--- config.mk ---
export PLATFORM = asap7
export DESIGN_NAME = mdu_sched
export DESIGN_NICKNAME = d
export VERILOG_FILES = /design/src/rtl/mdu_sched.sv
export SDC_FILE = /design/constraint.sdc
export NUM_CORES = 1
export LEC_CHECK = 0
export ABC_AREA = 0
export BUFFER_PORTS_ARGS = -buffer_cell BUFx2_ASAP7_75t_R
export CAP_MARGIN = 5
export CORE_AREA = 2.5 2.5 20.1 20.3
export CORNER = WC
export CTS_CLUSTER_DIAMETER = 40
export DETAILED_ROUTE_END_ITERATION = 10
export DIE_AREA = 0 0 22.6 22.8
export GPL_TIMING_DRIVEN = 0
export PLACE_DENSITY = 0.8
export SKIP_LAST_GASP = 1
export SYNTH_ARGS = -nofsm -noshare
export SYNTH_HDL_FRONTEND = slang
export SYNTH_SLANG_ARGS = --single-unit
export TNS_END_PERCENT = 5
--- constraint.sdc ---
# times in ps, capacitances in fF
create_clock -name clk -period 750 [get_ports clk]
set_clock_uncertainty 15 [all_clocks]
set_input_delay 225 -clock clk [delete_from_list [all_inputs] [get_ports clk]]
set_output_delay 225 -clock clk [all_outputs]
set_load 5 [all_outputs]
--- src/rtl/mdu_sched.sv ---
// mdu_sched: issue scheduler and register-file writeback arbiter for the
// multiply/divide unit. Decode ops are buffered in a small FIFO and issued
// one at a time. The ALU always owns the write port when it asks for it, and
// an MDU result that loses arbitration is parked until the port frees up.
//
// state | meaning
// ------+-----------------------------------------------------------------
// IDLE  | no op in flight; issues the FIFO head when one is available
// WAIT  | op issued, waiting for mdu_finish
// HOLD  | result captured, waiting for the ALU to release the write port
// DROP  | flushed while in flight; the next mdu_finish is swallowed
module mdu_sched #(
    parameter int DEPTH    = 2,
    parameter int XLEN     = 32,
    parameter int REG_SIZE = 5,
    parameter int INFO_W   = 12
) (
    input  logic                         clk,
    input  logic                         rst_n,
    input  logic                         flush,
    input  logic                         req_valid,
    output logic                         req_ready,
    input  logic [INFO_W-1:0]            req_info,
    input  logic [XLEN-1:0]              req_rs1,
    input  logic [XLEN-1:0]              req_rs2,
    input  logic [REG_SIZE-1:0]          req_rd,
    output logic                         mdu_start,
    output logic [INFO_W-1:0]            mdu_info,
    output logic [XLEN-1:0]              mdu_rs1,
    output logic [XLEN-1:0]              mdu_rs2,
    output logic [REG_SIZE-1:0]          mdu_rd,
    input  logic                         mdu_finish,
    input  logic [XLEN-1:0]              mdu_result,
    input  logic                         alu_wb_valid,
    input  logic [REG_SIZE-1:0]          alu_wb_rd,
    input  logic [XLEN-1:0]              alu_wb_data,
    output logic                         rf_we,
    output logic [REG_SIZE-1:0]          rf_waddr,
    output logic [XLEN-1:0]              rf_wdata,
    input  logic [REG_SIZE-1:0]          hz_rs1,
    input  logic [REG_SIZE-1:0]          hz_rs2,
    output logic                         hz_stall,
    output logic [$clog2(DEPTH+1)-1:0]   q_count
);

    localparam int PW = $clog2(DEPTH);
    localparam int CW = $clog2(DEPTH + 1);
    localparam logic [CW-1:0] FULL_CNT = CW'(DEPTH);

    typedef enum logic [1:0] {S_IDLE, S_WAIT, S_HOLD, S_DROP} state_t;

    state_t               state;
    logic [REG_SIZE-1:0]  cur_rd;
    logic [XLEN-1:0]      hold_data;

    logic [INFO_W-1:0]    q_info [DEPTH];
    logic [XLEN-1:0]      q_rs1  [DEPTH];
    logic [XLEN-1:0]      q_rs2  [DEPTH];
    logic [REG_SIZE-1:0]  q_rd   [DEPTH];
    logic [DEPTH-1:0]     q_vld;
    logic [PW-1:0]        wr_ptr;
    logic [PW-1:0]        rd_ptr;
    logic [CW-1:0]        count;

    logic push;
    logic issue;
    logic mdu_wr;

    // A pop never frees a slot for a same-cycle push, so readiness depends on
    // the registered occupancy alone.
    assign req_ready = (count != FULL_CNT) & ~flush;
    assign push      = req_valid & req_ready;
    assign issue     = (state == S_IDLE) & (count != '0) & ~flush;
    assign q_count   = count;

    assign mdu_start = issue;
    assign mdu_info  = issue ? q_info[rd_ptr] : '0;
    assign mdu_rs1   = issue ? q_rs1[rd_ptr]  : '0;
    assign mdu_rs2   = issue ? q_rs2[rd_ptr]  : '0;
    assign mdu_rd    = issue ? q_rd[rd_ptr]   : '0;

    assign mdu_wr = ~flush & ~alu_wb_valid &
                    (((state == S_WAIT) & mdu_finish) | (state == S_HOLD));

    // FIFO pointers, occupancy and per-entry valid flags (valid feeds hazard)
    always_ff @(posedge clk or negedge rst_n) begin
        if (!rst_n) begin
            wr_ptr <= '0;
            rd_ptr <= '0;
            count  <= '0;
            q_vld  <= '0;
        end else if (flush) begin
            wr_ptr <= '0;
            rd_ptr <= '0;
            count  <= '0;
            q_vld  <= '0;
        end else begin
            if (push) begin
                q_vld[wr_ptr] <= 1'b1;
                wr_ptr        <= wr_ptr + 1'b1;
            end
            if (issue) begin
                q_vld[rd_ptr] <= 1'b0;
                rd_ptr        <= rd_ptr + 1'b1;
            end
            count <= count + CW'(push) - CW'(issue);
        end
    end

    // FIFO payload storage; contents are qualified by q_vld so no reset needed
    always_ff @(posedge clk) begin
        if (push) begin
            q_info[wr_ptr] <= req_info;
            q_rs1[wr_ptr]  <= req_rs1;
            q_rs2[wr_ptr]  <= req_rs2;
            q_rd[wr_ptr]   <= req_rd;
        end
    end

    // Issue / completion / writeback sequencing
    always_ff @(posedge clk or negedge rst_n) begin
        if (!rst_n) begin
            state     <= S_IDLE;
            cur_rd    <= '0;
            hold_data <= '0;
        end else begin
            case (state)
                S_IDLE: begin
                    if (issue) begin
                        cur_rd <= q_rd[rd_ptr];
                        state  <= S_WAIT;
                    end
                end
                S_WAIT: begin
                    if (flush) begin
                        state <= mdu_finish ? S_IDLE : S_DROP;
                    end else if (mdu_finish) begin
                        if (alu_wb_valid) begin
                            hold_data <= mdu_result;
                            state     <= S_HOLD;
                        end else begin
                            state <= S_IDLE;
                        end
                    end
                end
                S_HOLD: begin
                    if (flush || !alu_wb_valid) state <= S_IDLE;
                end
                S_DROP: begin
                    if (mdu_finish) state <= S_IDLE;
                end
                default: state <= S_IDLE;
            endcase
        end
    end

    // Write-port mux: ALU first; x0 writes are suppressed but still consume
    // the MDU slot. Address/data read as zero whenever no write happens.
    always_comb begin
        logic                sel_v;
        logic [REG_SIZE-1:0] sel_rd;
        logic [XLEN-1:0]     sel_data;
        sel_v    = 1'b0;
        sel_rd   = '0;
        sel_data = '0;
        if (alu_wb_valid) begin
            sel_v    = 1'b1;
            sel_rd   = alu_wb_rd;
            sel_data = alu_wb_data;
        end else if (mdu_wr) begin
            sel_v    = 1'b1;
            sel_rd   = cur_rd;
            sel_data = (state == S_HOLD) ? hold_data : mdu_result;
        end
        rf_we    = sel_v & (sel_rd != '0);
        rf_waddr = rf_we ? sel_rd : '0;
        rf_wdata = rf_we ? sel_data : '0;
    end

    // RAW hazard against queued entries and the op in flight (not DROP)
    always_comb begin
        logic hit1;
        logic hit2;
        hit1 = 1'b0;
        hit2 = 1'b0;
        for (int i = 0; i < DEPTH; i++) begin
            if (q_vld[i] && (q_rd[i] == hz_rs1)) hit1 = 1'b1;
            if (q_vld[i] && (q_rd[i] == hz_rs2)) hit2 = 1'b1;
        end
        if ((state == S_WAIT) || (state == S_HOLD)) begin
            if (cur_rd == hz_rs1) hit1 = 1'b1;
            if (cur_rd == hz_rs2) hit2 = 1'b1;
        end
        hz_stall = (hit1 & (hz_rs1 != '0)) | (hit2 & (hz_rs2 != '0));
    end

endmodule

==> metrics.md, run 1 <==
| Metric | Value |
|---|---|
| Vias in the first global route | 12689 |
| DIE WIDTH | 22.6 µm |
| Most frequent cell after synthesis | BUFx2 |
| Final wirelength | 4790 µm |
| Max-cap check violation count | 0 |
| Worst Path Arrival | 560 ps |
| Setup TNS | -4025 ps |
| I/O Buffers | 287 |
| Routed vias | 13897 |
| Seq pwr share | 0.375 |
| Worst flop-to-flop path endpoint | q_rs1[1][7] |
| Crit path to | rf_wdata[15] |
| Die Y | 22.8 µm |
| Congestion Overflow GR | 0 |
| Worst path buffer plus inverter count | 3 |
| CP max FO | 10 |
| Synthesized area | 170 µm² |
| Placed insts | 1786 |
| IO Pins | 290 |
| # DRC | 0 |
| Slowest-stage cell, CP | BUFx2 |
| WL per Instance | 2.59 µm |
| FF-to-FF Start | q_count[1] |
| FF-to-FF setup slack | 228 ps |
| First-pass GRT wire length | 7080 µm |
| Peak supply drop | 1.96 mV |
| Tcrit/Tclk final | 1.07 |
| Rows | 65 |
| Clock share of power | 0.143 |
| Bufs on Longest Clock Path | 3 |
| CTS H-tree lvls | 1 |
| Hold_ws | 69.4 ps |
| Post-DP HPWL | 3660 µm |
| Synth warn | 1 |
| Gpl congestion | 0.586 |
| P&R area growth vs syn | 23.8% |
| Layout Cells excl Fill | 1848 |
| Ys async rst share | 0.217 |
| Yosys top cell by area | DFFHQNx1 |
| CP top delay family | buffers and inverters |
| Num CTS Buffers | 26 |
| Antenna Cells | 0 |
| Total track usage | 0.106 |
| Int Pwr | 0.000971 W |
| Min Tclk post-route | 800 ps |
| Hold Buf Count CTS | 0 |
| Setup Viol. Count Final | 119 |
| F_max | 1250 MHz |
| Final hold vios | 0 |
| CP dominant cell by count | BUFx2 |
| Post-synthesis register bit count | 207 |
| First drt pass iteration count | 4 |
| Mapped Avg Cell Area | 0.128 µm² |
| Share of layout cells above drive strength 1 | 0.453 |
| CP startpoint | alu_wb_rd[2] |
| Nets | 1864 |
| Sequential share of the synthesized area | 0.378 |
| Crit-path cells | BUFx2 > OR5x1 > NAND2x1 > BUFx2 > AOI22x1 > BUFx3 |
| Failing checks | setup timing |
| Stages on worst setup path | 6 |
| CTS Sinks | 207 |
| Worst-margin pin slew | 172 ps |
| Post-DR vias/cell | 7.52 |
| DIE AREA | 515 µm² |
| Clock-pin slew on the worst setup and hold paths | 23 ps |
| Top cells by count, synth | BUFx2, DFFHQNx1, NAND2x1 |
| Core region area | 308 µm² |
| Clock latency on the worst-skew pair | 142 ps |
| Synth cell types | 33 |
| DR iter-0 viols | 321 |
| Crit. End Element | output port |
| CTS tree | done |
| Hold WC Path Type | in -> async |
| CTS root buffer | BUFx4 |
| Yosys top cell area share | 0.278 |
| Worst endpoint required time | 510 ps |
| Largest net degree at the start of global routing | 46 |
| Sw power | 0.000525 W |
| Prevailing post-synth register cell | DFFHQNx1 |
| RSZ-0062 raised after global routing | true |
| Post-Syn Instances | 1325 |
| CP max stage delay | 87 ps |
| Ranking of synthesized cells by area | DFFHQNx1, DFFASRHQNx1, BUFx2 |
| CP Launch Type | input pin |
| Combinational Power Share | 0.481 |
| Power density cells | 7120 mW/mm² |
| Final Worst Setup Slack | -50.0 ps |
| Pleak | 2780 nW |
| Status | finished, violations left |
| Initial Util | 0.552 |
| Final Max Slew Viols | 0 |
| Max transition margin | 0.464 |
| Switch share | 0.350 |
| Setup CP Type | in -> out |
| R2r worst-path depth | 7 |
| Routed Antenna Nets | 0 |
[final cells by class]
type	count	area, µm²
Timing Repair Buffer	306	26.5
Clock buffer	46	6.50
Sequential cell	207	64.3
Buffer	203	17.7
Clock inverter	2	0.117
Tie cell	45	1.97
Fill cell	1642	97.6
Inverter	100	4.51
Multi-Input combinational cell	809	85.1
Tap cell	130	3.79
[how the worst min path moves through the flow]
| stage | to | slack (ps) | depth (start not counted) |
|---|---|---|---|
| 2_1_floorplan | q_vld[0] | 72 | 1 |
| 3_3_place_gp | q_vld[0] | 77 | 1 |
| 3_5_place_dp | q_vld[0] | 80 | 1 |
| 4_1_cts | q_vld[0] | 80 | 1 |
| 5_1_grt | hold_data[14] | 60 | 1 |
| 6_report | hold_data[15] | 69 | 1 |
[state kept, by name, summed over array words and instances, names as in the netlist]
| register | cells |
|---|---|
| cur_rd | 5 |
| hold_data | 32 |
| q_count | 2 |
| q_info | 24 |
| q_rd | 10 |
| q_rs1 | 64 |
| q_rs2 | 64 |
| q_vld | 2 |
| rd_ptr | 1 |
| state | 2 |
| wr_ptr | 1 |
[worst reg2reg max path: stages (launching register included)]
cell         delay [ps]
DFFASRHQNx1          98
BUFx2                40
BUFx2                40
INVx2                21
AO211x2              77
NOR2x1               92
BUFx2                80
OA21x2               51
[power groups by stage]
| stage | Sequential (W) | Combinational, W | Clock, W |
|---|---|---|---|
| final | 0.000563 | 0.000721 | 0.000214 |
| after global placement | 0.000568 | 0.000658 | 0 |
| after CTS | 0.000562 | 0.000709 | 0.000215 |
| after floorplan | 0.000561 | 0.000549 | 0 |
| after detailed placement | 0.000571 | 0.000665 | 0 |
| after global routing | 0.000570 | 0.000753 | 0.000224 |
[repair_timing]
action                                  CTS  global route
endpoints found under the setup margin  121           121
cloned                                    1             3
resized for setup                       183            44
setup buffers                             9             4
pin swaps                                 2             3
[cell usage in the layout (no fill, tap or decap), types with 2 or more instances in the layout]
cell type / n
AOI21x1: 81
OR5x1: 4
NOR2x1: 33
BUFx4: 4
AND2x2: 3
TIEHIx1: 45
BUFx6f: 25
OAI21x1: 31
XOR2x2: 30
BUFx8: 24
OA21x2: 86
DFFASRHQNx1: 45
BUFx10: 2
AND5x1: 2
INVx3: 2
BUFx12f: 12
NAND2x2: 2
AND4x1: 10
AO22x1: 7
AO21x2: 5
BUFx4f: 41
AND3x1: 6
BUFx2: 356
BUFx3: 90
AOI22x1: 32
NAND2x1: 121
AO21x1: 117
INVx1: 95
AO221x1: 33
OR3x1: 114
OA211x2: 83
INVx2: 4
DFFHQNx1: 162
XNOR2x2: 3
[logic make-up after synthesis]
logic type | share of synthesized area
AOI/OAI and AO/OA | 0.313
buffers and inverters | 0.121
and+or+nand+nor | 0.156
DFF | 0.378
xor gates and xnor gates | 0.0311
other | 0.000257
[metrics by stage]
step | instance area (µm²) | power [W] | setup slack, ps | util
finish | 210 | 0.00150 | -50.0 | 0.683
floorplan | 172 | 0.00111 | 2.20 | -
global route | 210 | 0.00155 | -65.8 | 0.683
detailed placement | 197 | 0.00124 | -71.9 | 0.638
CTS | 208 | 0.00149 | -53.1 | 0.676
global placement | 197 | 0.00123 | -69.2 | 0.638
[per-layer routing]
layer,routed length [µm],track usage,part of all wire
M2,1590,0.224,0.33
M3,2140,0.201,0.45
M4,747,0.0546,0.16
M5,311,0.0421,0.065
M6,0,0,0
M7,0,0,0
(Power assumes the default switching activity.)
==> inputs of run 2 (changes only) <==
--- a/config.mk
+++ b/config.mk
@@ -8,13 +8,15 @@
 export ABC_AREA = 0
 export BUFFER_PORTS_ARGS = -buffer_cell BUFx2_ASAP7_75t_R
 export CAP_MARGIN = 5
-export CORE_AREA = 2.5 2.5 20.1 20.3
+export CELL_PAD_IN_SITES_DETAIL_PLACEMENT = 1
+export CELL_PAD_IN_SITES_GLOBAL_PLACEMENT = 1
+export CORE_AREA = 2.5 2.5 22.5 22.7
 export CORNER = WC
 export CTS_CLUSTER_DIAMETER = 40
 export DETAILED_ROUTE_END_ITERATION = 10
-export DIE_AREA = 0 0 22.6 22.8
+export DIE_AREA = 0 0 25 25.2
 export GPL_TIMING_DRIVEN = 0
-export PLACE_DENSITY = 0.8
+export PLACE_DENSITY = 0.79
 export SKIP_LAST_GASP = 1
 export SYNTH_ARGS = -nofsm -noshare
 export SYNTH_HDL_FRONTEND = slang
==> metrics.md, run 2 (synthesized netlist as in run 1, its figures left out) <==
| Metric | Value |
|---|---|
| Status | finished, violations left |
| Failing checks | setup timing |
| WL per Instance | 2.82 µm (+9.0%) |
| Largest net degree at the start of global routing | 19 (-59%) |
| Int Pwr | 0.000972 W (+0.17%) |
| CTS root buffer | BUFx4 |
| Congestion Overflow GR | 0 (unchanged) |
| Total track usage | 0.0965 (-0.00965) |
| Routed vias | 13964 (+0.48%) |
| IO Pins | 290 (unchanged) |
| Nets | 1861 (-0.16%) |
| M4 wire length | 706 µm (-5.5%) |
| Final hold vios | 0 (unchanged) |
| Clock-pin slew on the worst setup and hold paths | 23 ps (about the same) |
| Final Max Slew Viols | 0 (unchanged) |
| Bufs on Longest Clock Path | 3 (unchanged) |
| Wire length on M3 | 2330 µm (+8.6%) |
| Seq pwr share | 0.372 (-0.003) |
| Vias in the first global route | 13299 (+4.8%) |
| CP Launch Type | flip-flop |
| Rows | 74 (+14%) |
| Die Y | 25.2 µm (+11%) |
| RSZ-0062 raised after global routing | true |
| Hold WC Path Type | in -> async |
| Pleak | 2720 nW (-2.0%) |
| Setup CP Type | reg -> out |
| Max transition margin | 0.487 (+0.0230) |
| Final Worst Setup Slack | -62.4 ps (-12.4 ps) |
| DIE WIDTH | 25 µm (+11%) |
| Peak supply drop | 1.89 mV (-3.5%) |
| Post-DR vias/cell | 7.49 (-0.38%) |
| CTS tree | done |
| Core region area | 398 µm² (+29%) |
| Initial Util | 0.427 (-0.125) |
| CTS H-tree lvls | 1 (unchanged) |
| CP max FO | 10 (unchanged) |
| Hold_ws | 76.4 ps (+7.01 ps) |
| P&R area growth vs syn | 23.6% |
| Share of layout cells above drive strength 1 | 0.452 (-0.00122) |
| Worst endpoint required time | 510 ps (about the same) |
| Worst-margin pin slew | 164 ps (-7.37 ps) |
| Switch share | 0.355 (+0.00474) |
| Sw power | 0.000537 W (+2.3%) |
| Min Tclk post-route | 812 ps (+12.4 ps) |
| Largest registers | q_rs1 (64), q_rs2 (64), hold_data (32) |
| Crit. End Element | output port |
| Power density cells | 7200 mW/mm² (+1.1%) |
| Layout Cells excl Fill | 1864 (+0.87%) |
| DR iter-0 viols | 304 (-5.3%) |
| Combinational Power Share | 0.473 (-0.008) |
| I/O Buffers | 287 (unchanged) |
| Clock latency on the worst-skew pair | 151 ps (+9 ps) |
| Most frequent cells in the layout | BUFx2, DFFHQNx1, NAND2x1, AO21x1 |
| Clock share of power | 0.155 (+0.012) |
| Worst Path Arrival | 572 ps (+12 ps) |
| Setup Viol. Count Final | 121 (+1.7%) |
| Max-cap check violation count | 0 (unchanged) |
| Wl on M2 | 1890 µm (+19%) |
| Gpl congestion | 0.579 (-1.2%) |
| First-pass GRT wire length | 7730 µm (+9.2%) |
| F_max | 1230 MHz (-1.5%) |
| First drt pass iteration count | 4 (unchanged) |
| Placed insts | 1806 (+1.1%) |
| Antenna Cells | 0 (unchanged) |
| Tcrit/Tclk final | 1.08 (+0.0165) |
| # fillers | 2826 (+72%) |
| CTS Sinks | 207 (unchanged) |
| Num CTS Buffers | 28 (+7.7%) |
| Routed Antenna Nets | 0 (unchanged) |
| Final wirelength | 5270 µm (+9.9%) |
| Hold Buf Count CTS | 0 (unchanged) |
| DIE AREA | 630 µm² (+22%) |
| # DRC | 0 (unchanged) |
| Commonest non-fill, non-tap cell in the layout | BUFx2 |
| Post-DP HPWL | 4020 µm (+9.8%) |
-- run 2: cell count changes in the layout (fill, tap and decap cells not counted), sizes merged --
cell,delta
BUF,-6
CKINVDC,+1
INV,+3
-- run 2: path summary, 6_finish.rpt --
| path | start | end | slack, ps | cells after the start |
|---|---|---|---|---|
| hold reg to reg | q_vld[0] | q_vld[0] | 79 | 1 |
| setup / recovery | state[0] | rf_wdata[10] | -62 | 7 |
| min in group clk | q_vld[0] | q_vld[0] | 79 | 1 |
| max in group asynchronous | rst_n | q_count[0] | 481 | 3 |
| setup reg to reg | q_count[1] | q_rs1[1][7] | 234 | 7 |
| hold / removal | rst_n | hold_data[13] | 76 | 1 |
-- run 2: critical path, stage by stage, from the launching register on --
cell	delay, ps
DFFASRHQNx1	113
BUFx3	43
OR3x2	65
AO221x1	56
BUFx6f	38
BUFx12f	35
AOI22x1	23
BUFx3	43
-- run 2: metal layers --
metal  vias up  global-route usage  part of all wire
M7           -                   0                 0
M6           0                   0                 0
M5           4              0.0366             0.064
M3         852               0.181              0.44
M2        7678               0.209              0.36
M1        5212                   -                 -
M4         218              0.0479              0.13
-- run 2: what timing repair did --
item                                    4_1_cts  5_1_grt
pin swaps                                     4        0
endpoints found under the setup margin      121      121
gates cloned                                  4        0
setup buffers                                 8        0
resized for setup                           185        1
-- run 2: cell type report --
class,instances,area [µm²],share of cell area
multi-input combinational,809,85.1,0.405
sequential,207,64.3,0.306
timing repair buffer,301,24.7,0.118
buffer,203,17.8,0.0845
clock buffer,45,6.75,0.0321
inverter,100,4.48,0.0213
tap,148,4.32,0.0205
tie,45,1.97,0.00937
clock inverter,6,0.744,0.00354
-- run 2: power groups by stage --
stage / clock, W / combinational, W / sequential, W
after floorplan: 0 / 0.000549 / 0.000561
after global placement: 0 / 0.000665 / 0.000569
after detailed placement: 0 / 0.000673 / 0.000572
after CTS: 0.000236 / 0.000718 / 0.000563
after global routing: 0.000246 / 0.000750 / 0.000570
final: 0.000234 / 0.000715 / 0.000563
-- run 2: through the flow --
step / worst slack (ps) / power [W] / utilization / instance area, µm² / TNS [ps]
floorplan: 2.20 / 0.00111 / - / 172 / 0
global placement: -74.5 / 0.00123 / 0.495 / 197 / -6673
detailed placement: -75.8 / 0.00125 / 0.496 / 198 / -6824
CTS: -67.4 / 0.00152 / 0.528 / 210 / -7095
global route: -89.7 / 0.00157 / 0.528 / 210 / -9548
finish: -62.4 / 0.00151 / 0.528 / 210 / -6323
==> inputs of run 3 (changes only) <==
--- a/config.mk
+++ b/config.mk
@@ -9,14 +9,14 @@
 export BUFFER_PORTS_ARGS = -buffer_cell BUFx2_ASAP7_75t_R
 export CAP_MARGIN = 5
 export CELL_PAD_IN_SITES_DETAIL_PLACEMENT = 1
-export CELL_PAD_IN_SITES_GLOBAL_PLACEMENT = 1
-export CORE_AREA = 2.5 2.5 22.5 22.7
+export CELL_PAD_IN_SITES_GLOBAL_PLACEMENT = 2
+export CORE_AREA = 2.5 2.5 23.8 24
 export CORNER = WC
 export CTS_CLUSTER_DIAMETER = 40
 export DETAILED_ROUTE_END_ITERATION = 10
-export DIE_AREA = 0 0 25 25.2
+export DIE_AREA = 0 0 26.3 26.5
 export GPL_TIMING_DRIVEN = 0
-export PLACE_DENSITY = 0.79
+export PLACE_DENSITY = 0.84
 export SKIP_LAST_GASP = 1
 export SYNTH_ARGS = -nofsm -noshare
 export SYNTH_HDL_FRONTEND = slang
==> constraint.sdc (replaced) <==
# times in ps, capacitances in fF
create_clock -name clk -period 1030 [get_ports clk]
set_clock_uncertainty 15 [all_clocks]
set_input_delay 309 -clock clk [delete_from_list [all_inputs] [get_ports clk]]
set_output_delay 309 -clock clk [all_outputs]
set_load 5 [all_outputs]
==> metrics.md, run 3 (synthesized netlist as in run 1, its figures left out) <==
| Metric | Value |
|---|---|
| I/O Buffers | 287 (unchanged) |
| CP max stage delay | 57 ps (-55 ps) |
| Routed vias | 13750 (-1.5%) |
| Commonest non-fill, non-tap cell in the layout | BUFx2 |
| CTS root buffer | BUFx4 |
| Crit-path cells | BUFx2 > INVx2 > NAND2x2 > INVx2 > BUFx3 > BUFx3 > OA211x2 > BUFx2 > BUFx2 |
| Worst endpoint required time | 706 ps (+196 ps) |
| Clock latency on the worst-skew pair | 146 ps (-5 ps) |
| Bufs on Longest Clock Path | 3 (unchanged) |
| Status | complete, no violations |
| Core region area | 447 µm² (+12%) |
| Initial Util | 0.380 (-0.0466) |
| Final wirelength | 5340 µm (+1.3%) |
| FF-to-FF Start | q_count[1] |
| Final Instance Area | 205 µm² (-2.6%) |
| Num CTS Buffers | 27 (-3.6%) |
| Worst path buffer plus inverter count | 7 (+3) |
| Grt M3 use | 0.160 (-0.0210) |
| Power density cells | 5170 mW/mm² (-28%) |
| Final Max Slew Viols | 0 (unchanged) |
| CTS Sinks | 207 (unchanged) |
| Largest registers | q_rs1 (64), q_rs2 (64), hold_data (32) |
| Setup CP Type | in -> out |
| CP Launch Type | input pin |
| CP dominant cell by count | BUFx2 |
| Share of layout cells above drive strength 1 | 0.448 (-0.00458) |
| Hold_sp | q_vld[0] |
| Pleak | 2480 nW (-9.0%) |
| Die Y | 26.5 µm (+5.2%) |
| Clock-pin slew on the worst setup and hold paths | 23 ps (about the same) |
| Post-DR vias/cell | 7.37 (-1.6%) |
| IO Pins | 290 (unchanged) |
| Cts repair resizes | 0 (-100%) |
| Peak supply drop | 1.36 mV (-28%) |
| CTS tree | done |
| Top Usage Layer GRT | M2 |
| Setup TNS | 0 ps (+6323 ps) |
| Power Total | 0.00106 W (-30%) |
| Final hold vios | 0 (unchanged) |
| Vias in the first global route | 13008 (-2.2%) |
| Grt M4 use | 0.0407 (-0.00721) |
| Crit. End Element | output port |
| Rows | 78 (+5.4%) |
| CP startpoint | flush |
| Worst Path Arrival | 677 ps (+105 ps) |
| Largest net degree at the start of global routing | 19 (unchanged) |
| Max-cap check violation count | 0 (unchanged) |
| CP top delay family | buffers and inverters |
| Most frequent cells in the layout | BUFx2, DFFHQNx1, NAND2x1, AO21x1, OR3x1 |
| CP max FO | 10 (unchanged) |
| DIE WIDTH | 26.3 µm (+5.2%) |
| Setup Viol. Count Final | 0 (-100%) |
| Hold Buf Count CTS | 0 (unchanged) |
| Multi-input logic area | 85.0 µm² (about the same) |
| # DRC | 0 (unchanged) |
| GR Util M2 | 0.197 (-0.0115) |
| Post-DP HPWL | 4130 µm (+2.9%) |
| Nets | 1854 (-0.38%) |
| Worst-margin pin slew | 166 ps (+2.24 ps) |
| FF-to-FF setup slack | 557 ps (+323 ps) |
| Util after Layout | 0.458 (-0.0698) |
| Total track usage | 0.0880 (-0.00854) |
| Hold WC Path Type | reg -> reg |
| First drt pass iteration count | 4 (unchanged) |
| Register area | 64.3 µm² (unchanged) |
| DR iter-0 viols | 275 (-9.5%) |
| Antenna Cells | 0 (unchanged) |
| P&R area growth vs syn | 20.4% |
| Slowest-stage cell, CP | OA211x2 |
| WHS Endpoint | q_vld[0] |
| Max transition margin | 0.480 (-0.00699) |
| F_max | 999 MHz |
| Dpl cell area | 198 µm² (+0.21%) |
| WL per Instance | 2.86 µm (+1.3%) |
| Worst hold path depth | 1 |
| DIE AREA | 697 µm² (+11%) |
| First-pass GRT wire length | 7810 µm (+0.93%) |
| Post-CTS setup buffer count | 0 (-8) |
| Worst flop-to-flop path endpoint | q_rs1[1][1] |
| Congestion Overflow GR | 0 (unchanged) |
| CTS H-tree lvls | 1 (unchanged) |
| Routed Antenna Nets | 0 (unchanged) |
| R2r worst-path depth | 6 (-1) |
| Min Tclk post-route | 1001 ps |
| # fillers | 3025 (+7.0%) |
| Gpl congestion | 0.565 (-2.4%) |
| Tcrit/Tclk final | 0.972 |
| RSZ-0062 raised after global routing | false |
==> run 3: cell count changes in the layout (fill, tap and decap cells not counted), sizes merged <==
cell     previous run  this run
CKINVDC             1         0
INV               105       102
BUF               549       546
==> run 3: cell type report <==
class,count,share of cell area
clock inverters,2,0.000784
clock buffers,48,0.0319
multi-input cells,809,0.415
tie cells,45,0.00962
flip-flops and latches,207,0.314
repair buffers,290,0.105
inverters,100,0.0217
plain buffers,208,0.0791
well taps,156,0.0222
==> run 3: where the power goes <==
group | switching, W | internal [W] | leakage, nW
Sequential | 0.0000591 | 0.000350 | 611
Combinational | 0.000252 | 0.000237 | 1750
Clock | 0.0000697 | 0.0000888 | 117
Total | 0.000381 | 0.000675 | 2480
==> run 3: layer usage <==
metal	vias to the layer above	wire [µm]
M7	-	0
M6	0	0
M5	0	337
M4	204	611
M3	774	2290
M2	7574	2100
M1	5198	-
==> run 3: worst max path at each step <==
| stage | to | slack, ps | cells past startpoint |
|---|---|---|---|
| final | mdu_rs2[22] | 29 | 9 |
| after global routing | mdu_rs2[13] | 10 | 9 |
| after CTS | mdu_rs2[13] | 26 | 9 |
| after detailed placement | mdu_rs2[22] | 27 | 9 |
| after global placement | mdu_rs2[22] | 27 | 9 |
| after floorplan | mdu_rs2[28] | 109 | 8 |
==> run 3: through the flow <==
| step | hold WS [ps] | setup slack (ps) | instances |
|---|---|---|---|
| 3_5_place_dp | 79.9 | 27.4 | 1815 |
| 2_1_floorplan | 71.7 | 109 | 1369 |
| 6_report | 79.9 | 29.0 | 1865 |
| 4_1_cts | 79.9 | 26.3 | 1865 |
| 3_3_place_gp | 78.0 | 27.2 | 1812 |
| 5_1_grt | 84.8 | 10.4 | 1865 |
==> run 3: worst reg2reg max path: stages, from the launching register on <==
cell,delay (ps)
DFFASRHQNx1,85
BUFx4f,39
INVx2,18
AO211x2,65
NOR2x1,94
BUFx2,87
OA21x2,48
